The PDK used here is ASAP7 with modified .lib files: the timing, capacitance and power values were changed, while the .lef, .gds and wire RC files are unchanged. All results below are for the modified .lib, and differ from what the original PDK gives.

[src/rtl/lcd_cmd_scheduler.sv]
// Two-requester LCD command scheduler: per-requester FIFOs, round-robin pick,
// and an issue FSM that follows each command through the controller busy cycle.
//
//   state     | meaning
//   ----------+---------------------------------------------------------
//   IDLE      | wait for lcd_busy=0 and a queued command; pop one
//   ISSUE     | drive lcd_cmd with lcd_cmd_valid for one cycle
//   WAIT_BUSY | wait for the controller to raise busy (bounded by TIMEOUT)
//   WAIT_DONE | wait for busy to fall, then count the completion
module lcd_cmd_scheduler #(
  parameter int DEPTH   = 4,
  parameter int TIMEOUT = 255
) (
  input  logic       clk,
  input  logic       reset,
  input  logic [3:0] req0_cmd,
  input  logic       req0_valid,
  output logic       req0_ready,
  input  logic [3:0] req1_cmd,
  input  logic       req1_valid,
  output logic       req1_ready,
  input  logic       lcd_busy,
  input  logic       lcd_done,
  output logic [3:0] lcd_cmd,
  output logic       lcd_cmd_valid,
  output logic       grant_id,
  output logic [7:0] issued_cnt,
  output logic       err_timeout,
  output logic       err_illegal
);

  localparam int AW = $clog2(DEPTH);
  localparam int PW = AW + 1;
  localparam logic [PW-1:0] FULL_CNT    = PW'(DEPTH);
  localparam logic [7:0]    TIMEOUT_CNT = 8'(TIMEOUT);

  typedef enum logic [1:0] {
    IDLE      = 2'd0,
    ISSUE     = 2'd1,
    WAIT_BUSY = 2'd2,
    WAIT_DONE = 2'd3
  } state_e;

  state_e        state_q, state_d;
  logic [3:0]    mem_q [2][DEPTH];
  logic [PW-1:0] wr_ptr_q [2];
  logic [PW-1:0] wr_ptr_d [2];
  logic [PW-1:0] rd_ptr_q [2];
  logic [PW-1:0] rd_ptr_d [2];
  logic [PW-1:0] cnt_q    [2];
  logic [PW-1:0] cnt_d    [2];
  logic [3:0]    cmd_in   [2];
  logic [1:0]    valid_in;
  logic [1:0]    full;
  logic [1:0]    empty;
  logic [1:0]    accept;
  logic [1:0]    push;
  logic [1:0]    pop;
  logic          illegal_hit;

  logic          grant_q, grant_d;
  logic          rr_q, rr_d;
  logic          gnt;
  logic [3:0]    cmd_q, cmd_d;
  logic [7:0]    timer_q, timer_d;
  logic [7:0]    issued_q, issued_d;
  logic          err_to_q, err_to_d;
  logic          err_ill_q, err_ill_d;

  // Completion is judged by busy falling; done is carried only for visibility.
  logic unused_done;
  assign unused_done = lcd_done;

  // Full is taken from the pre-pop count, so a simultaneous pop never frees a slot.
  always_comb begin
    cmd_in[0]   = req0_cmd;
    cmd_in[1]   = req1_cmd;
    valid_in    = {req1_valid, req0_valid};
    full        = '0;
    empty       = '0;
    accept      = '0;
    push        = '0;
    illegal_hit = 1'b0;
    for (int i = 0; i < 2; i++) begin
      full[i]     = (cnt_q[i] == FULL_CNT);
      empty[i]    = (cnt_q[i] == '0);
      accept[i]   = valid_in[i] & ~full[i];
      push[i]     = accept[i] & (cmd_in[i] < 4'd12);
      illegal_hit = illegal_hit | (accept[i] & (cmd_in[i] >= 4'd12));
    end
  end

  always_comb begin
    for (int i = 0; i < 2; i++) begin
      wr_ptr_d[i] = wr_ptr_q[i] + {{AW{1'b0}}, push[i]};
      rd_ptr_d[i] = rd_ptr_q[i] + {{AW{1'b0}}, pop[i]};
      cnt_d[i]    = cnt_q[i] + {{AW{1'b0}}, push[i]} - {{AW{1'b0}}, pop[i]};
    end
  end

  always_ff @(posedge clk) begin
    for (int i = 0; i < 2; i++) begin
      if (push[i]) mem_q[i][wr_ptr_q[i][AW-1:0]] <= cmd_in[i];
    end
  end

  always_comb begin
    state_d   = state_q;
    pop       = '0;
    gnt       = 1'b0;
    grant_d   = grant_q;
    rr_d      = rr_q;
    cmd_d     = cmd_q;
    timer_d   = timer_q;
    issued_d  = issued_q;
    err_to_d  = err_to_q;
    err_ill_d = err_ill_q | illegal_hit;
    unique case (state_q)
      IDLE: begin
        if (!lcd_busy && (empty != 2'b11)) begin
          gnt      = (empty == 2'b00) ? rr_q : empty[0];
          pop[gnt] = 1'b1;
          grant_d  = gnt;
          rr_d     = ~gnt;
          cmd_d    = mem_q[gnt][rd_ptr_q[gnt][AW-1:0]];
          state_d  = ISSUE;
        end
      end
      ISSUE: begin
        timer_d = '0;
        state_d = WAIT_BUSY;
      end
      WAIT_BUSY: begin
        if (lcd_busy) begin
          state_d = WAIT_DONE;
        end else begin
          timer_d = timer_q + 8'd1;
          if (timer_d == TIMEOUT_CNT) begin
            err_to_d = 1'b1;
            state_d  = IDLE;
          end
        end
      end
      WAIT_DONE: begin
        if (!lcd_busy) begin
          issued_d = issued_q + 8'd1;
          state_d  = IDLE;
        end
      end
      default: state_d = IDLE;
    endcase
  end

  always_ff @(posedge clk or negedge reset) begin
    if (!reset) begin
      state_q   <= IDLE;
      grant_q   <= 1'b0;
      rr_q      <= 1'b0;
      cmd_q     <= '0;
      timer_q   <= '0;
      issued_q  <= '0;
      err_to_q  <= 1'b0;
      err_ill_q <= 1'b0;
      for (int i = 0; i < 2; i++) begin
        wr_ptr_q[i] <= '0;
        rd_ptr_q[i] <= '0;
        cnt_q[i]    <= '0;
      end
    end else begin
      state_q   <= state_d;
      grant_q   <= grant_d;
      rr_q      <= rr_d;
      cmd_q     <= cmd_d;
      timer_q   <= timer_d;
      issued_q  <= issued_d;
      err_to_q  <= err_to_d;
      err_ill_q <= err_ill_d;
      for (int i = 0; i < 2; i++) begin
        wr_ptr_q[i] <= wr_ptr_d[i];
        rd_ptr_q[i] <= rd_ptr_d[i];
        cnt_q[i]    <= cnt_d[i];
      end
    end
  end

  assign req0_ready    = ~full[0];
  assign req1_ready    = ~full[1];
  assign lcd_cmd       = cmd_q;
  assign lcd_cmd_valid = (state_q == ISSUE);
  assign grant_id      = grant_q;
  assign issued_cnt    = issued_q;
  assign err_timeout   = err_to_q;
  assign err_illegal   = err_ill_q;

endmodule

[config.mk]
export PLATFORM = asap7
export DESIGN_NAME = lcd_cmd_scheduler
export DESIGN_NICKNAME = d
export VERILOG_FILES = /design/src/rtl/lcd_cmd_scheduler.sv
export SDC_FILE = /design/constraint.sdc
export NUM_CORES = 1
export LEC_CHECK = 0
export BC_NLDM_LIB_FILES = /design/modified/asap7sc7p5t_AO_RVT_FF_nldm_211120.lib /design/modified/asap7sc7p5t_INVBUF_RVT_FF_nldm_220122.lib /design/modified/asap7sc7p5t_OA_RVT_FF_nldm_211120.lib /design/modified/asap7sc7p5t_SIMPLE_RVT_FF_nldm_211120.lib /design/modified/asap7sc7p5t_SEQ_RVT_FF_nldm_220123.lib
export BUFFER_PORTS_ARGS = -buffer_cell BUFx2_ASAP7_75t_R
export CAP_MARGIN = 5
export CORE_MARGIN = 1.5
export CORE_UTILIZATION = 55
export CORNER = BC
export CTS_CLUSTER_SIZE = 30
export DETAILED_ROUTE_END_ITERATION = 12
export GPL_ROUTABILITY_DRIVEN = 1
export MAX_ROUTING_LAYER = M5
export PLACE_DENSITY = 0.75
export SETUP_SLACK_MARGIN = 20.0
export SYNTH_ARGS = -nofsm -noshare
export SYNTH_HDL_FRONTEND = slang
export SYNTH_SLANG_ARGS = --single-unit
[constraint.sdc]
# times in ps, capacitances in fF
create_clock -name clk -period 480 [get_ports clk]
set_input_delay 72 -clock clk [delete_from_list [all_inputs] [get_ports clk]]
set_output_delay 72 -clock clk [all_outputs]
set_load 0.5 [all_outputs]
[asap7_excerpts/config.mk]
# Some lines of asap7/config.mk
# A value set with ?= is a default, which the design's own settings replace.
export DONT_USE_CELLS          = *x1p*_ASAP7* *xp*_ASAP7*
export DONT_USE_CELLS          += SDF* ICG*
export PLACE_DENSITY ?= 0.60
export MIN_ROUTING_LAYER       ?= M2
export MIN_CLK_ROUTING_LAYER   ?= M4
export MAX_ROUTING_LAYER       ?= M7
[asap7_excerpts/tech.lef]
# Some lines of asap7/lef/asap7_tech_1x_201209.lef
LAYER M2
  TYPE ROUTING ;
  DIRECTION HORIZONTAL ;
  WIDTH 0.018 ;
  PITCH 0.045 0.036 ;
END M2
LAYER M3
  TYPE ROUTING ;
  DIRECTION VERTICAL ;
  PITCH 0.036 ;
  WIDTH 0.018 ;
END M3
LAYER M4
  TYPE ROUTING ;
  DIRECTION HORIZONTAL ;
  PITCH 0.048 ;
  WIDTH 0.024 ;
END M4
LAYER M5
  TYPE ROUTING ;
  DIRECTION VERTICAL ;
  PITCH 0.048 ;
  WIDTH 0.024 ;
END M5
LAYER M6
  TYPE ROUTING ;
  DIRECTION HORIZONTAL ;
  PITCH 0.064 ;
  WIDTH 0.032 ;
END M6
LAYER M7
  TYPE ROUTING ;
  DIRECTION VERTICAL ;
  PITCH 0.064 ;
  WIDTH 0.032 ;
  TYPE ROUTING ;
  DIRECTION VERTICAL ;
END M7
# Some lines of asap7/lef/asap7sc7p5t_28_R_1x_220121a.lef
SITE asap7sc7p5t
  CLASS CORE ;
  SIZE 0.054 BY 0.270 ;
END asap7sc7p5t
[asap7_excerpts/setRC.tcl]
# Some lines of asap7/setRC.tcl
# kohm/um and fF/um, for estimates until the routed wires are extracted.
set_layer_rc -layer M2 -resistance 4.62311E-02 -capacitance 1.84542E-01
set_layer_rc -layer M3 -resistance 3.63251E-02 -capacitance 1.53955E-01
set_layer_rc -layer M4 -resistance 2.03083E-02 -capacitance 1.89434E-01
set_layer_rc -layer M5 -resistance 1.93005E-02 -capacitance 1.71593E-01
set_layer_rc -layer M6 -resistance 1.18619E-02 -capacitance 1.76146E-01
set_layer_rc -layer M7 -resistance 1.25311E-02 -capacitance 1.47030E-01
set_wire_rc -signal -resistance 3.23151E-02 -capacitance 1.73323E-01
set_wire_rc -clock -resistance 5.13971E-02 -capacitance 1.44549E-01
[asap7_excerpts/modified/cells.lib]
/* Modified .lib (not the original ASAP7 values) */
/* An excerpt, not the whole library; the values are the modified ones that the flow read. It holds,
   for a selection of cell families, the type with the most instances after synthesis (run 1). Some
   cells of the worst setup path after synthesis (run 1) are included. Some of that path's arcs have
   their delay table, with only the index points near the path's slews and loads. Where several
   tables fit an arc's edges, the slowest sets its delay; tables that set no delay on this path are
   left out. Further tables are examples, with their first few index points only. All files have the
   units and conditions of the first. Everything else is left out. */
/* /design/modified/asap7sc7p5t_AO_RVT_FF_nldm_211120.lib (modified) */
library (asap7sc7p5t_AO_RVT_FF_nldm_211120) {
  delay_model : table_lookup;
  capacitive_load_unit (1,ff);
  leakage_power_unit : "1pW";
  time_unit : "1ps";
  voltage_unit : "1V";
  nom_voltage : 0.77;
  lu_table_template (delay_template_7x7_x1) {
    variable_1 : input_net_transition;
    variable_2 : total_output_net_capacitance;
  }
  power_lut_template (power_template_7x7_x1) {
    variable_1 : input_transition_time;
    variable_2 : total_output_net_capacitance;
  }
  cell (AO21x1_ASAP7_75t_R) {
    area : 0.08748;
    leakage_power () {
      value : 76.274;
    }
    pin (Y) {
      direction : output;
      function : "(A1 * A2) + (B)";
      timing () {
        related_pin : "A1";
        timing_sense : positive_unate;
        timing_type : combinational;
        cell_rise (delay_template_7x7_x1) {
          index_1 ("5, 10, 20");
          index_2 ("0.72, 1.44");
          values ( \
            "11.3211, 13.4096", \
            "12.1272, 14.2191", \
            "13.4618, 15.592" \
          );
        }
      }
      internal_power () {
        related_pin : "B";
        when : "(!A1 * !A2)";
        rise_power (power_template_7x7_x1) {
          index_1 ("5, 10, 20");
          index_2 ("0.72, 1.44");
          values ( \
            "0.0984048, 0.103034", \
            "0.0936798, 0.0974892", \
            "0.0909132, 0.0943663" \
          );
        }
      }
    }
    pin (A1) {
      direction : input;
      capacitance : 0.638608;
      rise_capacitance : 0.638608;
      fall_capacitance : 0.629945;
    }
    pin (A2) {
      direction : input;
      capacitance : 0.653198;
      rise_capacitance : 0.653198;
      fall_capacitance : 0.653021;
    }
    pin (B) {
      direction : input;
      capacitance : 0.653497;
      rise_capacitance : 0.645623;
      fall_capacitance : 0.653497;
    }
  }
}
/* /design/modified/asap7sc7p5t_INVBUF_RVT_FF_nldm_220122.lib (modified) */
library (asap7sc7p5t_INVBUF_RVT_FF_nldm_211120) {
  lu_table_template (delay_template_7x7_x1) {
    variable_1 : input_net_transition;
    variable_2 : total_output_net_capacitance;
  }
  cell (BUFx2_ASAP7_75t_R) {
    area : 0.0729;
    leakage_power () {
      value : 46.9684;
    }
    pin (Y) {
      direction : output;
      function : "A";
      timing () {
        related_pin : "A";
        timing_sense : positive_unate;
        timing_type : combinational;
        cell_rise (delay_template_7x7_x1) {
          index_1 ("5, 10, 20");
          index_2 ("1.44, 2.88");
          values ( \
            "16.6829, 19.6895", \
            "18.6875, 21.6865", \
            "22.24, 25.2203" \
          );
        }
      }
    }
    pin (A) {
      direction : input;
      capacitance : 0.848252;
      rise_capacitance : 0.848252;
      fall_capacitance : 0.847758;
    }
  }
  cell (INVx1_ASAP7_75t_R) {
    area : 0.04374;
    leakage_power () {
      value : 24.4622;
    }
    pin (Y) {
      direction : output;
      function : "!A";
      timing () {
        related_pin : "A";
        timing_sense : negative_unate;
        timing_type : combinational;
        cell_rise (delay_template_7x7_x1) {
          index_1 ("5, 10, 20");
          index_2 ("0.72, 1.44, 2.88");
          values ( \
            "4.58177, 6.32393, 9.73535", \
            "5.88563, 7.80744, 11.2035", \
            "7.73084, 10.2836, 14.3061" \
          );
        }
      }
    }
    pin (A) {
      direction : input;
      capacitance : 0.69739;
      rise_capacitance : 0.697352;
      fall_capacitance : 0.69739;
    }
  }
}
/* /design/modified/asap7sc7p5t_OA_RVT_FF_nldm_211120.lib (modified) */
library (asap7sc7p5t_OA_RVT_FF_nldm_211120) {
  lu_table_template (delay_template_7x7_x1) {
    variable_1 : input_net_transition;
    variable_2 : total_output_net_capacitance;
  }
  cell (OAI21x1_ASAP7_75t_R) {
    area : 0.11664;
    leakage_power () {
      value : 101.648;
    }
    pin (Y) {
      direction : output;
      function : "(!A1 * !A2) + (!B)";
      timing () {
        related_pin : "A1";
        timing_sense : negative_unate;
        timing_type : combinational;
        cell_rise (delay_template_7x7_x1) {
          index_1 ("5, 10");
          index_2 ("0.72, 1.44, 2.88");
          values ( \
            "8.0053, 10.017, 13.9093", \
            "9.586, 11.5662, 15.4704" \
          );
        }
      }
    }
    pin (A1) {
      direction : input;
      capacitance : 1.84642;
      rise_capacitance : 1.84642;
      fall_capacitance : 1.82513;
    }
    pin (A2) {
      direction : input;
      capacitance : 1.60759;
      rise_capacitance : 1.60564;
      fall_capacitance : 1.60759;
    }
    pin (B) {
      direction : input;
      capacitance : 2.05455;
      rise_capacitance : 2.05362;
      fall_capacitance : 2.05455;
    }
  }
}
/* /design/modified/asap7sc7p5t_SIMPLE_RVT_FF_nldm_211120.lib (modified) */
library (asap7sc7p5t_SIMPLE_RVT_FF_nldm_250407) {
  lu_table_template (delay_template_7x7) {
    variable_1 : input_net_transition;
    variable_2 : total_output_net_capacitance;
  }
  power_lut_template (power_template_7x7) {
    variable_1 : input_transition_time;
    variable_2 : total_output_net_capacitance;
  }
  cell (AND2x2_ASAP7_75t_R) {
    area : 0.08748;
    cell_leakage_power : 75.8533;
    leakage_power () {
      value : 75.8533;
    }
    pin (Y) {
      direction : output;
      function : "(A * B)";
      timing () {
        related_pin : "A";
        timing_sense : positive_unate;
        timing_type : combinational;
        cell_fall (delay_template_7x7) {
          index_1 ("40, 80");
          index_2 ("2.88, 5.76, 11.52");
          values ( \
            "27.1642, 31.0525, 38.0305", \
            "34.7428, 38.7829, 45.8646" \
          );
        }
      }
    }
    pin (A) {
      direction : input;
      capacitance : 0.820014;
      rise_capacitance : 0.820014;
      fall_capacitance : 0.803642;
    }
    pin (B) {
      direction : input;
      capacitance : 0.836666;
      rise_capacitance : 0.835402;
      fall_capacitance : 0.836666;
    }
  }
  cell (FAx1_ASAP7_75t_R) {
    area : 0.20412;
    cell_leakage_power : 110.527;
    leakage_power () {
      value : 110.527;
    }
    pin (CON) {
      direction : output;
      function : "(!A * !B) + (!A * !CI) + (!B * !CI)";
      timing () {
        related_pin : "CI";
        timing_sense : negative_unate;
        timing_type : combinational;
        when : "(!A * B)";
        cell_rise (delay_template_7x7) {
          index_1 ("20, 40");
          index_2 ("1.44, 2.88");
          values ( \
            "22.3091, 30.0953", \
            "28.323, 36.5722" \
          );
        }
      }
    }
    pin (SN) {
      direction : output;
      function : "(A * B * !CI) + (A * !B * CI) + (!A * B * CI) + (!A * !B * !CI)";
    }
    pin (A) {
      direction : input;
      capacitance : 2.92189;
      rise_capacitance : 2.92189;
      fall_capacitance : 2.9192;
    }
    pin (B) {
      direction : input;
      capacitance : 3.20603;
      rise_capacitance : 3.20136;
      fall_capacitance : 3.20603;
    }
    pin (CI) {
      direction : input;
      capacitance : 2.36134;
      rise_capacitance : 2.35813;
      fall_capacitance : 2.36134;
    }
  }
  cell (NAND2x1_ASAP7_75t_R) {
    area : 0.08748;
    cell_leakage_power : 76.6739;
    leakage_power () {
      value : 76.6739;
    }
    pin (Y) {
      direction : output;
      function : "(!A) + (!B)";
    }
    pin (A) {
      direction : input;
      capacitance : 1.15451;
      rise_capacitance : 1.15451;
      fall_capacitance : 1.11848;
    }
    pin (B) {
      direction : input;
      capacitance : 1.15619;
      rise_capacitance : 1.15447;
      fall_capacitance : 1.15619;
    }
  }
  cell (NAND3x1_ASAP7_75t_R) {
    area : 0.16038;
    pin (Y) {
      direction : output;
      function : "(!A) + (!B) + (!C)";
      timing () {
        related_pin : "A";
        timing_sense : negative_unate;
        timing_type : combinational;
        cell_fall (delay_template_7x7) {
          index_1 ("40, 80");
          index_2 ("5.76, 11.52");
          values ( \
            "22.6211, 33.7776", \
            "28.3511, 42.7839" \
          );
        }
      }
    }
    pin (A) {
      direction : input;
      capacitance : 1.52013;
      rise_capacitance : 1.51541;
      fall_capacitance : 1.52013;
    }
    pin (B) {
      direction : input;
      capacitance : 1.4787;
      rise_capacitance : 1.4787;
      fall_capacitance : 1.43068;
    }
    pin (C) {
      direction : input;
      capacitance : 1.42675;
      rise_capacitance : 1.42675;
      fall_capacitance : 1.37357;
    }
  }
  cell (NOR2x1_ASAP7_75t_R) {
    area : 0.08748;
    cell_leakage_power : 27.9825;
    leakage_power () {
      value : 27.9825;
    }
    pin (Y) {
      direction : output;
      function : "(!A * !B)";
      timing () {
        related_pin : "B";
        timing_sense : negative_unate;
        timing_type : combinational;
        cell_fall (delay_template_7x7) {
          index_1 ("5, 10, 20");
          index_2 ("0.72, 1.44, 2.88");
          values ( \
            "8.01278, 10.5473, 15.3748", \
            "9.8603, 12.6105, 17.4851", \
            "12.2463, 15.8828, 21.6983" \
          );
        }
      }
    }
    pin (A) {
      direction : input;
      capacitance : 1.47074;
      rise_capacitance : 1.42121;
      fall_capacitance : 1.47074;
    }
    pin (B) {
      direction : input;
      capacitance : 1.49066;
      rise_capacitance : 1.49066;
      fall_capacitance : 1.48801;
    }
  }
  cell (OR2x2_ASAP7_75t_R) {
    area : 0.08748;
    cell_leakage_power : 110.003;
    leakage_power () {
      value : 110.003;
    }
    pin (Y) {
      direction : output;
      function : "(A) + (B)";
      timing () {
        related_pin : "A";
        timing_sense : positive_unate;
        timing_type : combinational;
        cell_rise (delay_template_7x7) {
          index_1 ("5, 10, 20");
          index_2 ("1.44, 2.88, 5.76");
          values ( \
            "21.8541, 25.4577, 31.8104", \
            "24.2419, 27.8362, 34.2007", \
            "28.7424, 32.3366, 38.6842" \
          );
        }
      }
    }
    pin (A) {
      direction : input;
      capacitance : 0.574119;
      rise_capacitance : 0.561511;
      fall_capacitance : 0.574119;
    }
    pin (B) {
      direction : input;
      capacitance : 0.572042;
      rise_capacitance : 0.572042;
      fall_capacitance : 0.571471;
    }
  }
  cell (TIEHIx1_ASAP7_75t_R) {
    area : 0.04374;
    cell_leakage_power : 0.657283;
    leakage_power () {
      value : 0.657283;
    }
    pin (H) {
      direction : output;
      function : "1";
    }
  }
  cell (XNOR2x2_ASAP7_75t_R) {
    area : 0.16038;
    cell_leakage_power : 177.52;
    leakage_power () {
      value : 177.52;
    }
    pin (Y) {
      direction : output;
      function : "(A * B) + (!A * !B)";
      internal_power () {
        related_pin : "B";
        rise_power (power_template_7x7) {
          index_1 ("5, 10");
          index_2 ("1.44, 2.88");
          values ( \
            "1.34532, 1.36655", \
            "1.33247, 1.35243" \
          );
        }
      }
    }
    pin (A) {
      direction : input;
      capacitance : 1.59089;
      rise_capacitance : 1.58147;
      fall_capacitance : 1.59089;
    }
    pin (B) {
      direction : input;
      capacitance : 1.49108;
      rise_capacitance : 1.49108;
      fall_capacitance : 1.34978;
    }
  }
  cell (XOR2x2_ASAP7_75t_R) {
    area : 0.16038;
    pin (Y) {
      direction : output;
      function : "(A * !B) + (!A * B)";
      timing () {
        related_pin : "A";
        timing_sense : non_unate;
        timing_type : combinational;
        cell_rise (delay_template_7x7) {
          index_1 ("20, 40, 80");
          index_2 ("1.44, 2.88, 5.76, 11.52");
          values ( \
            "37.1988, 40.7537, 46.7929, 57.6631", \
            "42.3746, 45.9014, 51.9251, 62.7826", \
            "49.9663, 53.5027, 59.5272, 70.3898" \
          );
        }
      }
    }
    pin (A) {
      direction : input;
      capacitance : 1.46386;
      rise_capacitance : 1.35052;
      fall_capacitance : 1.46386;
    }
    pin (B) {
      direction : input;
      capacitance : 1.59016;
      rise_capacitance : 1.59016;
      fall_capacitance : 1.58054;
    }
  }
}
/* /design/modified/asap7sc7p5t_SEQ_RVT_FF_nldm_220123.lib (modified) */
library (asap7sc7p5t_SEQ_RVT_FF_nldm_220123) {
  lu_table_template (delay_template_7x7) {
    variable_1 : input_net_transition;
    variable_2 : total_output_net_capacitance;
  }
  power_lut_template (passive_power_template_7x1) {
    variable_1 : input_transition_time;
  }
  cell (DFFASRHQNx1_ASAP7_75t_R) {
    area : 0.37908;
    leakage_power () {
      value : 148.723;
    }
    pin (QN) {
      direction : output;
      function : "IQN";
      timing () {
        related_pin : "CLK";
        timing_sense : non_unate;
        timing_type : rising_edge;
        cell_rise (delay_template_7x7) {
          index_1 ("5, 10");
          index_2 ("5.76, 11.52");
          values ( \
            "78.3768, 101.425", \
            "80.5132, 103.613" \
          );
        }
      }
    }
    pin (CLK) {
      direction : input;
      capacitance : 0.739633;
      rise_capacitance : 0.739633;
      fall_capacitance : 0.739348;
      internal_power () {
        when : "(!D * !RESETN * !SETN * !QN)";
        rise_power (passive_power_template_7x1) {
          index_1 ("5, 10, 20");
          values ( \
            "0.244185, 0.240652, 0.23723" \
          );
        }
      }
    }
    pin (D) {
      direction : input;
      capacitance : 0.916441;
      rise_capacitance : 0.916441;
      fall_capacitance : 0.912151;
    }
    pin (RESETN) {
      direction : input;
      capacitance : 1.18028;
      rise_capacitance : 1.18028;
      fall_capacitance : 1.17645;
    }
    pin (SETN) {
      direction : input;
      capacitance : 1.71176;
      rise_capacitance : 1.7083;
      fall_capacitance : 1.71176;
    }
    ff (IQN,IQNN) {
      clear : "!SETN";
      clocked_on : "CLK";
      next_state : "!D";
      preset : "!RESETN";
    }
  }
}
# results with the modified .lib
Use of the excerpt's cells after synthesis (run 1)

Cells by type:

| cell             | count | area of all instances (um2) |
|---|---|---|
| AO21x1           | 42    | 3.674 |
| DFFASRHQNx1      | 40    | 15.163 |
| INVx1            | 38    | 1.662 |
| NAND2x1          | 25    | 2.187 |
| AND2x2           | 23    | 2.012 |
| NOR2x1           | 23    | 2.012 |
| OAI21x1          | 21    | 2.449 |
| XNOR2x2          | 17    | 2.726 |
| BUFx2            | 12    | 0.875 |
| OR2x2            | 8     | 0.700 |
| XOR2x2           | 3     | 0.481 |
| FAx1             | 2     | 0.408 |
| NAND3x1          | 2     | 0.321 |
| TIEHIx1          | 1     | 0.044 |
| other types (18) | 98    | 16.636 |
| total            | 355   | 51.351 |

Cell delays on the worst setup path before layout (run 1)

OpenSTA, ideal clock, no wires.

Path kind: reg2reg
Clock arrival at the launching flip-flop: 0.0 ps

Arc by arc:

| cell        | pins    | transitions | slew at the input (ps) | fanout | output load (fF) | arc delay (ps) |
|---|---|---|---|---|---|---|
| DFFASRHQNx1 | CLK->QN | rise->rise  | 0.0                    | 4      | 7.17             | 81.9 |
| NAND3x1     | A->Y    | rise->fall  | 72.5                   | 9      | 8.11             | 32.9 |
| AND2x2      | A->Y    | fall->fall  | 48.1                   | 8      | 6.59             | 33.6 |
| NAND2x1     | B->Y    | fall->rise  | 20.2                   | 5      | 6.40             | 24.4 |
| XOR2x2      | A->Y    | rise->rise  | 41.7                   | 2      | 3.08             | 46.6 |
| NOR2x1      | B->Y    | rise->fall  | 19.2                   | 1      | 2.36             | 19.3 |
| FAx1        | CI->CON | fall->rise  | 36.7                   | 1      | 1.58             | 28.1 |
| XNOR2x2     | A->Y    | rise->fall  | 43.1                   | 1      | 1.35             | 42.7 |
| XNOR2x2     | B->Y    | fall->rise  | 12.2                   | 1      | 0.92             | 29.0 |

Arrival time: 338.7 ps
Data required time: 458.9 ps
Setup slack: 120.2 ps

# results with the modified .lib
==> results by group, run 1 <==
Status
  • Status: completed

Synthesis
  • Post-Syn Area: 51.4 µm²
  • Largest family of logic cells by synthesized area: simple AND/OR/NAND/NOR gates
  • Xor/xnor share of the synthesized area: 0.0659
  • Post-synth top area share: 0.295
  • FF+latch count, synth: between 70 and 80
  • Yosys top cell by area: DFFASRHQNx1
  • Seq/Total Area, Yosys: 0.477
  • Simple logic cell fraction of the synthesized area: 0.213
  • Compound-Gate Fraction of Synth Area: 0.186
  • Library cells used by synthesis: 32
  • Adder-cell share of the synthesized area: 0.00795
  • Ys Warns: 1
  • Top cells by area, synth: DFFASRHQNx1 30%, DFFHQNx1 18%, AO21x1 7.2%, XNOR2x2 5.3%, OAI21x1 4.8%
  • Syn Inst Count: roughly 360
  • Synth Area per Inst: 0.145 µm²

Routing
  • Iter 0 DRT Violations: 100
  • Via count: around 3200
  • Drt drc: 0
  • First drt pass iteration count: 4
  • WL per Instance: approximately 1.6 µm
  • Vias per cell: 6.40
  • Routed Antenna Nets: 0
  • WL final: just over 800 µm

Clocking
  • Bufs on Longest Clock Path: 2
  • # resized after CTS: 0
  • Htree depth: 3
  • Worst skew pair latency: ~74 ps
  • Clk sinks: 72
  • Root buf cell: BUFx2
  • Hold buffer count at CTS: 0
  • CTS tree: built
  • Clock slew at reported path FFs: between 40 and 50 ps
  • Setup bufs post-CTS: 0
  • TritonCTS buffer count: 9

Setup path
  • R2r endpoint: cnt_q[5]
  • Critical path peak fanout: 9
  • Critical path class: register to register
  • Critical Path AT: ~450 ps
  • Slowest CP cell: DFFASRHQNx1
  • Worst R2R Start: cnt_q[4]
  • R2r worst-path depth: 8
  • Startpoint Class: register
  • FF-to-FF setup slack: 94 ps
  • Crit end category: register
  • CP max stage delay: between 90 and 100 ps
  • CP Cell Sequence: NAND3x1 -> AND2x2 -> NAND2x1 -> XOR2x2 -> NOR2x1 -> FAx1 -> XNOR2x2 -> XNOR2x2
  • Critical Path RT: 540 ps
  • CP dominant cell by count: XNOR2x2

STA
  • F_max: 2590 MHz
  • RSZ-0062 raised after global routing: no
  • Post-layout min period: ~390 ps
  • Final clock skew: just under 9 ps
  • Final Hold Viols: 0
  • Relative slew slack: 0.274
  • Final Cycle Share: 0.804
  • Worst-Margin Slew: approximately 230 ps
  • Final setup vio count: 0
  • Setup_tns: 0 ps
  • Slew Limit Fails: 0

Job
  • # Max-Cap Violations: 0

Global route
  • Vias in the first global route: 2983
  • First-pass GRT wire length: approximately 1.4 mm
  • GRT Total Usage: 0.0824
  • GR Overflow Total: 0
  • Largest net degree at the start of global routing: between 40 and 50

Die
  • Die W: about 13 µm
  • Initial Util: 0.565
  • Ports: 32
  • Row Count: 35
  • Core ar.: just over 90 µm²
  • Die footprint: around 160 µm²
  • Chip height: approximately 13 µm

Finish
  • Final net count: 439
  • Final Core Density: 0.634
  • Proportion of layout cells with a drive suffix above 1: 0.271
  • N_diodes: 0
  • Area growth syn-to-layout: 12.1%
  • Commonest non-fill, non-tap cell in the layout: AO21x1
  • Commonest non-fill, non-tap cells in the layout: 42 x AO21x1, 41 x INVx1, 40 x DFFASRHQNx1, 40 x TIEHIx1, 39 x BUFx2

Power
  • Power per cell area: ~20000 mW/mm²
  • Clock Power Share: 0.122
  • Logic pwr share: 0.506
  • Switching share of power: 0.464
  • P_sw: 526 µW
  • LEAKAGE: between 20 and 30 nW
  • Internal power: between 600 and 700 µW
  • Peak supply drop: ~4.6 mV
  • Flop pwr share: 0.372
  • Total Power: between 1 and 1.5 mW

Placed design
  • PortBufs: 30
  • Post-DP HPWL: between 500 and 600 µm
  • Routability cong.: 0.588

Min path
  • Worst Hold Path Cells: 2
  • HP Class: input pin to register
  • Hold path endpoint: state_q[0]
  • Worst Min Path Start: lcd_busy
flip-flops by register name, indices dropped and copies added, names as in the netlist:
register	flops
lcd_cmd	4
timer_q	8
state_q	2
rr_q	1
issued_cnt	8
cnt_q	6
err_illegal	1
rd_ptr_q	4
wr_ptr_q	4
mem_q	32
grant_id	1
err_timeout	1
per-layer routing:
layer / track usage / wire length, µm / part of all wire / up-vias
M1: - / - / - / 1268
M2: 0.146 / 327 / 0.40 / 1745
M3: 0.120 / 388 / 0.48 / 136
M4: 0.0181 / 55 / 0.068 / 40
M5: 0.0271 / 37 / 0.046 / 0
M6: - / 0 / 0 / 0
M7: - / 0 / 0 / -
power groups by stage:
| stage | Sequential, mW | Combinational [mW] | Clock [mW] |
|---|---|---|---|
| after floorplan | 0.405 | 0.523 | 0 |
| after global placement | 0.426 | 0.567 | 0 |
| after detailed placement | 0.428 | 0.574 | 0 |
| after CTS | 0.422 | 0.576 | 0.139 |
| after global routing | 0.431 | 0.599 | 0.146 |
| final | 0.422 | 0.574 | 0.138 |
critical path, delay by kind of cell, from the launching register on:
| family | cells | cell delay [ps] |
|---|---|---|
| fa+ha+maj | 1 | 29 |
| simple gates | 4 | 120 |
| xor+xnor | 3 | 120 |
| flops | 1 | 99 |
cells in the mapped netlist:
master        n
AND2x2       23
AND3x1       21
AND4x1        4
AO21x1       42
AO221x1       4
AO31x2        1
AO32x1        1
AOI211x1      3
AOI21x1       3
BUFx2        12
DFFASRHQNx1  40
DFFHQNx1     32
FAx1          2
INVx1        38
NAND2x1      25
NAND3x1       2
NOR2x1       23
OA211x2       7
OA21x2        8
OAI21x1      21
OR2x2         8
OR2x6         1
OR3x1         4
OR3x2         1
OR3x4         2
OR4x1         2
OR4x2         2
OR5x1         1
TIEHIx1       1
XNOR2x1       1
XNOR2x2      17
XOR2x2        3
worst max-delay path by stage:
stage | endpoint | start
floorplan | cnt_q[5] | cnt_q[4]
global placement | cnt_q[5] | cnt_q[4]
detailed placement | cnt_q[5] | cnt_q[4]
CTS | cnt_q[5] | cnt_q[4]
global route | cnt_q[5] | cnt_q[4]
finish | cnt_q[5] | cnt_q[4]
area by class of cell:
type                            count  area, µm²
Tie cell                           40       1.75
Sequential cell                    72       24.5
Multi-Input combinational cell    232       24.3
Inverter                           38       1.66
Tap cell                           70       2.04
Timing Repair Buffer               30       2.19
Clock buffer                        9      0.656
Clock inverter                      7      0.496
Fill cell                         512       33.3
kinds of logic (layout without fill, tap and decap cells):
| logic type | count (synthesis) | count (layout) |
|---|---|---|
| xor gates and xnor gates | 21 | 21 |
| AOI/OAI and AO/OA | 90 | 90 |
| DFF | 72 | 72 |
| other | 1 | 40 |
| adders and majority gates | 2 | 2 |
| and+or+nand+nor | 119 | 119 |
| buffers and inverters | 50 | 84 |
stage by stage:
step | std cells | setup slack [ps] | instance area [µm²] | hold WS [ps]
floorplan | 394 | 120 | 53.1 | 48.3
global placement | 482 | 105 | 56.4 | 50.0
detailed placement | 482 | 103 | 56.4 | 50.3
CTS | 498 | 95.3 | 57.6 | 6.47
global route | 498 | 86.0 | 57.6 | 5.15
finish | 498 | 94.3 | 57.6 | 8.31
Power figures use the tool's default switching activity.
==> run 2, diff against run 1 <==
- clock period: 480 -> 395 ps (I/O delays scaled with it)
# results with the modified .lib
==> run 2 against run 1 <==
Design area rose by 3.5%. Critical path depth did not move. Global-route usage fell by 0.093 points. Clock power rose by 57%. Clock skew fell by 0.69 ps. Via count fell by 0.41%. Power rose by 26%. Sequential power rose by 21%. Sequential share of layout area fell by 1.4 points. Critical endpoint unchanged. Die area did not move. Highest routed layer unchanged.
==> results by group, run 2 (synthesis results as in run 1) <==
STA
  • Worst-Margin Slew: 242 ps (was 232 ps)
  • Final clock skew: 8.05 ps (was 8.74 ps)
  • Post-layout min period: 361 ps (was 386 ps)
  • RSZ-0062 raised after global routing: no (unchanged)
  • Final Cycle Share: 0.913 (was 0.804)
  • Final Hold Viols: 0 (unchanged)
  • Setup_tns: 0 ps (unchanged)
  • F_max: 2770 MHz (was 2590 MHz)
  • Final setup vio count: 0 (unchanged)
  • Relative slew slack: 0.243 (was 0.274)
  • Final worst slack: 34.4 ps (was 94.3 ps)
  • Slew Limit Fails: 0 (unchanged)

Setup path
  • Bufs and invs on worst path: 0 (unchanged)
  • CP dominant cell by count: XNOR2x2 (unchanged)
  • Startpoint Class: register (unchanged)
  • Slowest CP cell: DFFASRHQNx1 (unchanged)
  • Critical Path AT: 417 ps (was 446 ps)
  • Critical Path RT: 451 ps (was 540 ps)
  • CP Cell Sequence: AO31x2 -> AND2x2 -> NAND2x1 -> XOR2x2 -> NOR2x1 -> FAx1 -> XNOR2x2 -> XNOR2x2 (was NAND3x1 -> AND2x2 -> NAND2x1 -> XOR2x2 -> NOR2x1 -> FAx1 -> XNOR2x2 -> XNOR2x2)
  • Crit end category: register (unchanged)
  • Critical path peak fanout: 8 (was 9)
  • Critical path class: register to register (unchanged)
  • CP max stage delay: 93 ps (was 99 ps)
  • Top delay family on crit path: XOR/XNOR gates (unchanged)

Placed design
  • DP Worst Slack: 46.3 ps (was 103 ps)
  • PortBufs: 30 (unchanged)
  • Routability cong.: 0.593 (was 0.588)
  • Post-DP HPWL: 592 µm (was 599 µm)

Routing
  • WL per Instance: 1.55 µm (was 1.62 µm)
  • M4 WL post-DR: 52 µm (was 55 µm)
  • WL final: 788 µm (was 808 µm)
  • Vias per cell: 6.23 (was 6.40)
  • M3 WL: 380 µm (was 388 µm)
  • Via count: 3176 (was 3189)
  • Routed Antenna Nets: 0 (unchanged)
  • First drt pass iteration count: 4 (unchanged)
  • DRT M2 WL: 322 µm (was 327 µm)
  • Drt drc: 0 (unchanged)
  • Iter 0 DRT Violations: 148 (was 100)

Finish
  • Proportion of layout cells with a drive suffix above 1: 0.298 (was 0.271)
  • Commonest non-fill, non-tap cell in the layout: BUFx2 (was AO21x1)
  • Final net count: 451 (was 439)
  • N_diodes: 0 (unchanged)
  • Max FFs per register: 32 (unchanged)
  • Area growth syn-to-layout: 16.0% (was 12.1%)
  • Commonest non-fill, non-tap cells in the layout: 48 x BUFx2, 42 x AO21x1, 40 x DFFASRHQNx1, 40 x TIEHIx1, 38 x INVx1 (was 42 x AO21x1, 41 x INVx1, 40 x DFFASRHQNx1, 40 x TIEHIx1, 39 x BUFx2)

Job
  • # Max-Cap Violations: 0 (unchanged)

Global route
  • Largest net degree at the start of global routing: 41 (unchanged)
  • First-pass GRT wire length: 1.35 mm (about the same)
  • Vias in the first global route: 3024 (was 2983)
  • GR Overflow Total: 0 (unchanged)
  • GRT Total Usage: 0.0815 (was 0.0824)

Die
  • Row Count: 35 (unchanged)
  • Ports: 32 (unchanged)
  • Core ar.: 90.8 µm² (unchanged)
  • Die footprint: 160 µm² (unchanged)
  • Die W: 12.7 µm (unchanged)
  • Initial Util: 0.565 (unchanged)
  • Chip height: 12.7 µm (unchanged)

Clocking
  • Bufs on Longest Clock Path: 2 (unchanged)
  • Worst skew pair latency: 76 ps (was 74 ps)
  • Clk sinks: 72 (unchanged)
  • Setup bufs post-CTS: 0 (unchanged)
  • Root buf cell: BUFx2 (unchanged)
  • TritonCTS buffer count: 9 (unchanged)
  • Htree depth: 3 (unchanged)
  • Clock slew at reported path FFs: 52 ps (was 48 ps)
  • CTS tree: built (unchanged)

Power
  • Power per cell area: 24100 mW/mm² (was 19700 mW/mm²)
  • LEAKAGE: 27.5 nW (was 26.8 nW)
  • Peak supply drop: 5.69 mV (was 4.58 mV)

Min path
  • HP Class: input pin to asynchronous set/reset pin (was input pin to register)

Status
  • Status: completed (unchanged)
==> run 2: cell types whose count changed in the layout (fill, tap and decap cells not counted), sizes merged <==
cell / delta
BUF: +14
INV: -5
CKINVDC: +3
==> run 2: final timing paths <==
| kind | start | end | slack [ps] | depth (start not counted) |
|---|---|---|---|---|
| max in group asynchronous | reset | timer_q[7] | 325 | 1 |
| min in group clk | lcd_busy | state_q[0] | 11 | 3 |
| setup / recovery | cnt_q[0] | cnt_q[5] | 34 | 8 |
| setup reg to reg | cnt_q[0] | cnt_q[5] | 34 | 8 |
| hold / removal | reset | issued_cnt[1] | 9 | 1 |
| hold reg to reg | mem_q[1][8] | mem_q[1][8] | 53 | 1 |
==> run 2: power breakdown <==
part / switching [mW] / internal (mW)
Clock: 0.151 / 0.0653
Sequential: 0.156 / 0.352
Combinational: 0.350 / 0.358
==> run 2: per-stage QoR <==
stage,power (mW),utilization,cell area (µm²),cells,hold slack (ps)
after floorplan,1.13,-,53.1,394,35.6
after global placement,1.21,0.624,56.7,485,50.0
after detailed placement,1.22,0.624,56.7,485,50.4
after CTS,1.44,0.656,59.6,510,9.39
after global routing,1.49,0.656,59.6,510,6.87
final,1.43,0.656,59.6,510,8.78
==> run 2: layout make-up <==
cell class              count  area, µm²
inverters                  38       1.66
fillers                   501       31.2
tie cells                  40       1.75
flip-flops and latches     72       24.5
clock inverters             5       1.20
clock buffers              11       1.06
repair buffers             42       3.11
multi-input cells         232       24.3
well taps                  70       2.04
==> run 2: what timing repair did <==
| action | in CTS | in global routing |
|---|---|---|
| endpoints found under the hold margin | 24 | 0 |
| gates resized for setup | 0 | 0 |
| hold buffers | 9 | 0 |
==> run 2: routing by layer <==
layer / vias to the layer above / track usage / share of wire
M2: 1733 / 0.148 / 0.41
M6: 0 / - / 0
M5: 0 / 0.0261 / 0.041
M4: 32 / 0.0156 / 0.066
M1: 1292 / - / -
M3: 119 / 0.118 / 0.48
M7: - / - / 0
==> run 3, diff against run 2 <==
- ABC_AREA: unset -> 1
- CORE_MARGIN: 1.5 -> 1
- HOLD_SLACK_MARGIN: unset -> 15.0
# results with the modified .lib
==> run 3 against run 2 <==
Clock skew is 0.82 ps higher. Utilization is 0.45 points lower. Critical path depth is 4 higher. Critical path type unchanged. Largest cell class is now multi-input combinational cells. Highest routed layer unchanged.
==> results by group, run 3 <==
Finish
  • N_diodes: 0 (unchanged)
  • Finished Layout Cells: 607 (was 510)
  • Commonest non-fill, non-tap cell in the layout: NAND2x1 (was BUFx2)
  • Commonest non-fill, non-tap cells in the layout: 90 x NAND2x1, 86 x INVx1, 54 x BUFx2 (was 48 x BUFx2, 42 x AO21x1, 40 x DFFASRHQNx1, 40 x TIEHIx1, 38 x INVx1)
  • Area growth syn-to-layout: 15.7% (was 16.0%)
  • Proportion of layout cells with a drive suffix above 1: 0.278 (was 0.298)
  • Final net count: 544 (was 451)
  • Max FFs per register: 32 (unchanged)

Power
  • Internal power: 743 µW (was 776 µW)
  • Total Power: 1.52 mW (was 1.43 mW)
  • LEAKAGE: 31.3 nW (was 27.5 nW)
  • Power per cell area: 23200 mW/mm² (was 24100 mW/mm²)
  • P_sw: 781 µW (was 658 µW)
  • Peak supply drop: 6.46 mV (was 5.69 mV)
  • Switching share of power: 0.512 (was 0.459)
  • Clock Power Share: 0.124 (was 0.151)
  • Logic pwr share: 0.584 (was 0.495)
  • Flop pwr share: 0.292 (was 0.355)

Synthesis
  • Top cells by area, synth: DFFASRHQNx1 27%, DFFHQNx1 16%, NAND2x1 14%, AOI21x1 8.2%, OA21x2 7.7% (was DFFASRHQNx1 30%, DFFHQNx1 18%, AO21x1 7.2%, XNOR2x2 5.3%, OAI21x1 4.8%)
  • Synth Area per Inst: 0.132 µm² (was 0.145 µm²)
  • Yosys top cell by area: DFFASRHQNx1 (unchanged)
  • Seq/Total Area, Yosys: 0.431 (was 0.477)
  • Synth Flop Type: DFFASRHQNx1 (unchanged)
  • Most frequent cell after synthesis: NAND2x1 (was AO21x1)
  • Library cells used by synthesis: 29 (was 32)
  • Synth cell count leaders: 90 x NAND2x1, 86 x INVx1, 43 x OA21x2 (was 42 x AO21x1, 40 x DFFASRHQNx1, 38 x INVx1)
  • Ys Warns: 1 (unchanged)
  • Post-synth top area share: 0.267 (was 0.295)
  • Fraction of registers with async set/reset: 0.556 (unchanged)
  • FF+latch count, synth: 72 (unchanged)
  • Syn Inst Count: 431 (was 355)
  • Post-Syn Area: 56.8 µm² (was 51.4 µm²)

Placed design
  • Post-DP HPWL: 675 µm (was 592 µm)
  • Routability cong.: 0.567 (was 0.593)
  • PortBufs: 30 (unchanged)
  • DP Worst Slack: 38.6 ps (was 46.3 ps)
  • Number of instances in the placed design: 574 (was 485)

Job
  • # Max-Cap Violations: 0 (unchanged)

Clocking
  • Root buf cell: BUFx2 (unchanged)
  • Htree depth: 3 (unchanged)
  • Clock slew at reported path FFs: 50 ps (was 52 ps)
  • CTS tree: built (unchanged)
  • Clk sinks: 72 (unchanged)
  • Bufs on Longest Clock Path: 2 (unchanged)
  • TritonCTS buffer count: 9 (unchanged)
  • Worst skew pair latency: 75 ps (was 76 ps)

Setup path
  • R2r endpoint: cnt_q[5] (unchanged)
  • Crit end category: register (unchanged)
  • FF-to-FF setup slack: 30 ps (was 34 ps)
  • Critical path class: register to register (unchanged)
  • Critical path peak fanout: 10 (was 8)
  • Critical Path AT: 418 ps (was 417 ps)
  • Crit path to: cnt_q[5] (unchanged)
  • Critical Path RT: 448 ps (was 451 ps)
  • Startpoint Class: register (unchanged)
  • Worst R2R Start: cnt_q[3] (was cnt_q[0])
  • R2r worst-path depth: 12 (was 8)
  • Crit path from: cnt_q[3] (was cnt_q[0])

STA
  • Final Cycle Share: 0.924 (was 0.913)
  • Final setup vio count: 0 (unchanged)
  • Slew Limit Fails: 0 (unchanged)
  • Final clock skew: 8.87 ps (was 8.05 ps)
  • Relative slew slack: 0.263 (was 0.243)
  • Setup_tns: 0 ps (unchanged)
  • Final worst slack: 30.0 ps (was 34.4 ps)
  • F_max: 2740 MHz (was 2770 MHz)
  • Worst-Margin Slew: 236 ps (was 242 ps)
  • Final Hold Viols: 0 (unchanged)
  • RSZ-0062 raised after global routing: no (unchanged)
  • Post-layout min period: 365 ps (was 361 ps)

Global route
  • GRT Total Usage: 0.102 (was 0.0815)
  • Largest net degree at the start of global routing: 41 (unchanged)
  • GR Overflow Total: 0 (unchanged)
  • Vias in the first global route: 3394 (was 3024)
  • First-pass GRT wire length: 1.52 mm (was 1.35 mm)

Routing
  • Routed Antenna Nets: 0 (unchanged)
  • WL final: 899 µm (was 788 µm)
  • WL per Instance: 1.48 µm (was 1.55 µm)
  • Drt drc: 0 (unchanged)
  • Via count: 3635 (was 3176)
  • Vias per cell: 5.99 (was 6.23)
  • First drt pass iteration count: 4 (unchanged)
  • Iter 0 DRT Violations: 100 (was 148)

Die
  • Initial Util: 0.563 (was 0.565)
  • Die W: 12.2 µm (was 12.7 µm)
  • Die footprint: 148 µm² (was 160 µm²)
  • Chip height: 12.2 µm (was 12.7 µm)
  • Row Count: 37 (was 35)
  • Ports: 32 (unchanged)
  • Core ar.: 101 µm² (was 90.8 µm²)

Status
  • Status: completed (unchanged)

Min path
  • HP Class: input pin to asynchronous set/reset pin (unchanged)
run 3: worst min path at each step:
| stage | end | slack, ps | depth (start not counted) |
|---|---|---|---|
| 6_report | wr_ptr_q[0] | 16 | 1 |
| 2_1_floorplan | cnt_q[0] | 36 | 0 |
| 3_5_place_dp | mem_q[1][15] | 58 | 2 |
| 5_1_grt | wr_ptr_q[0] | 16 | 1 |
| 3_3_place_gp | mem_q[1][13] | 58 | 2 |
| 4_1_cts | mem_q[1][12] | 15 | 3 |
run 3: power groups by stage:
stage                     clock, mW  combinational, mW  sequential (mW)
after global routing          0.202              0.931            0.455
after floorplan                   0              0.785            0.445
after CTS                     0.191              0.883            0.450
final                         0.188              0.890            0.446
after detailed placement          0              0.879            0.455
after global placement            0              0.867            0.455
run 3: critical path, cell delays in order (launching register included):
cell	delay [ps]
DFFASRHQNx1	80
NAND2x1	19
INVx1	12
NAND2x2	23
OA21x2	31
AND2x4	23
NAND2x1	16
INVx2	14
NAND2x2	14
AOI21x1	14
FAx1	19
XOR2x2	39
XOR2x2	34
run 3: what timing repair did:
item,CTS,global route
gates resized for setup,0,0
endpoints found under the hold margin,33,13
endpoints found under the setup margin,0,2
hold buffers,11,4
setup buffers,0,2
run 3: per-stage QoR:
step                      hold WS (ps)  instance area, µm²  utilization
after global routing              15.6                65.7        0.652
after detailed placement          58.2                62.9        0.623
after CTS                         15.4                65.3        0.647
final                             16.1                65.7        0.652
after global placement            58.0                62.9        0.623
after floorplan                   35.6                58.5            -
run 3: layout make-up:
cell class / count / area, µm²
Clock buffer: 11 / 0.889
Clock inverter: 5 / 0.714
Fill cell: 562 / 35.2
Inverter: 90 / 4.05
Multi-Input combinational cell: 266 / 28.0
Sequential cell: 72 / 24.5
Tap cell: 74 / 2.16
Tie cell: 40 / 1.75
Timing Repair Buffer: 49 / 3.63
run 3: logic make-up (layout without fill, tap and decap cells):
logic type / count (synthesis) / count (layout) / share of synthesized area
AND/OR/NAND/NOR: 140 / 140 / 0.235
AO/OA/AOI/OAI: 106 / 106 / 0.200
buffers and inverters: 92 / 155 / 0.0747
flip-flops: 72 / 72 / 0.431
XOR/XNOR: 18 / 18 / 0.0508
adder cells (fa/ha/maj): 2 / 2 / 0.00719
other: 1 / 40 / 0.000770
run 3: metal layers:
metal  wire [µm]  track usage  vias to the layer above
M7             0            -                        -
M6             0            -                        0
M5            23       0.0228                        0
M4            48       0.0223                       23
M3           466        0.162                      115
M2           360        0.174                     2006
M1             -            -                     1491
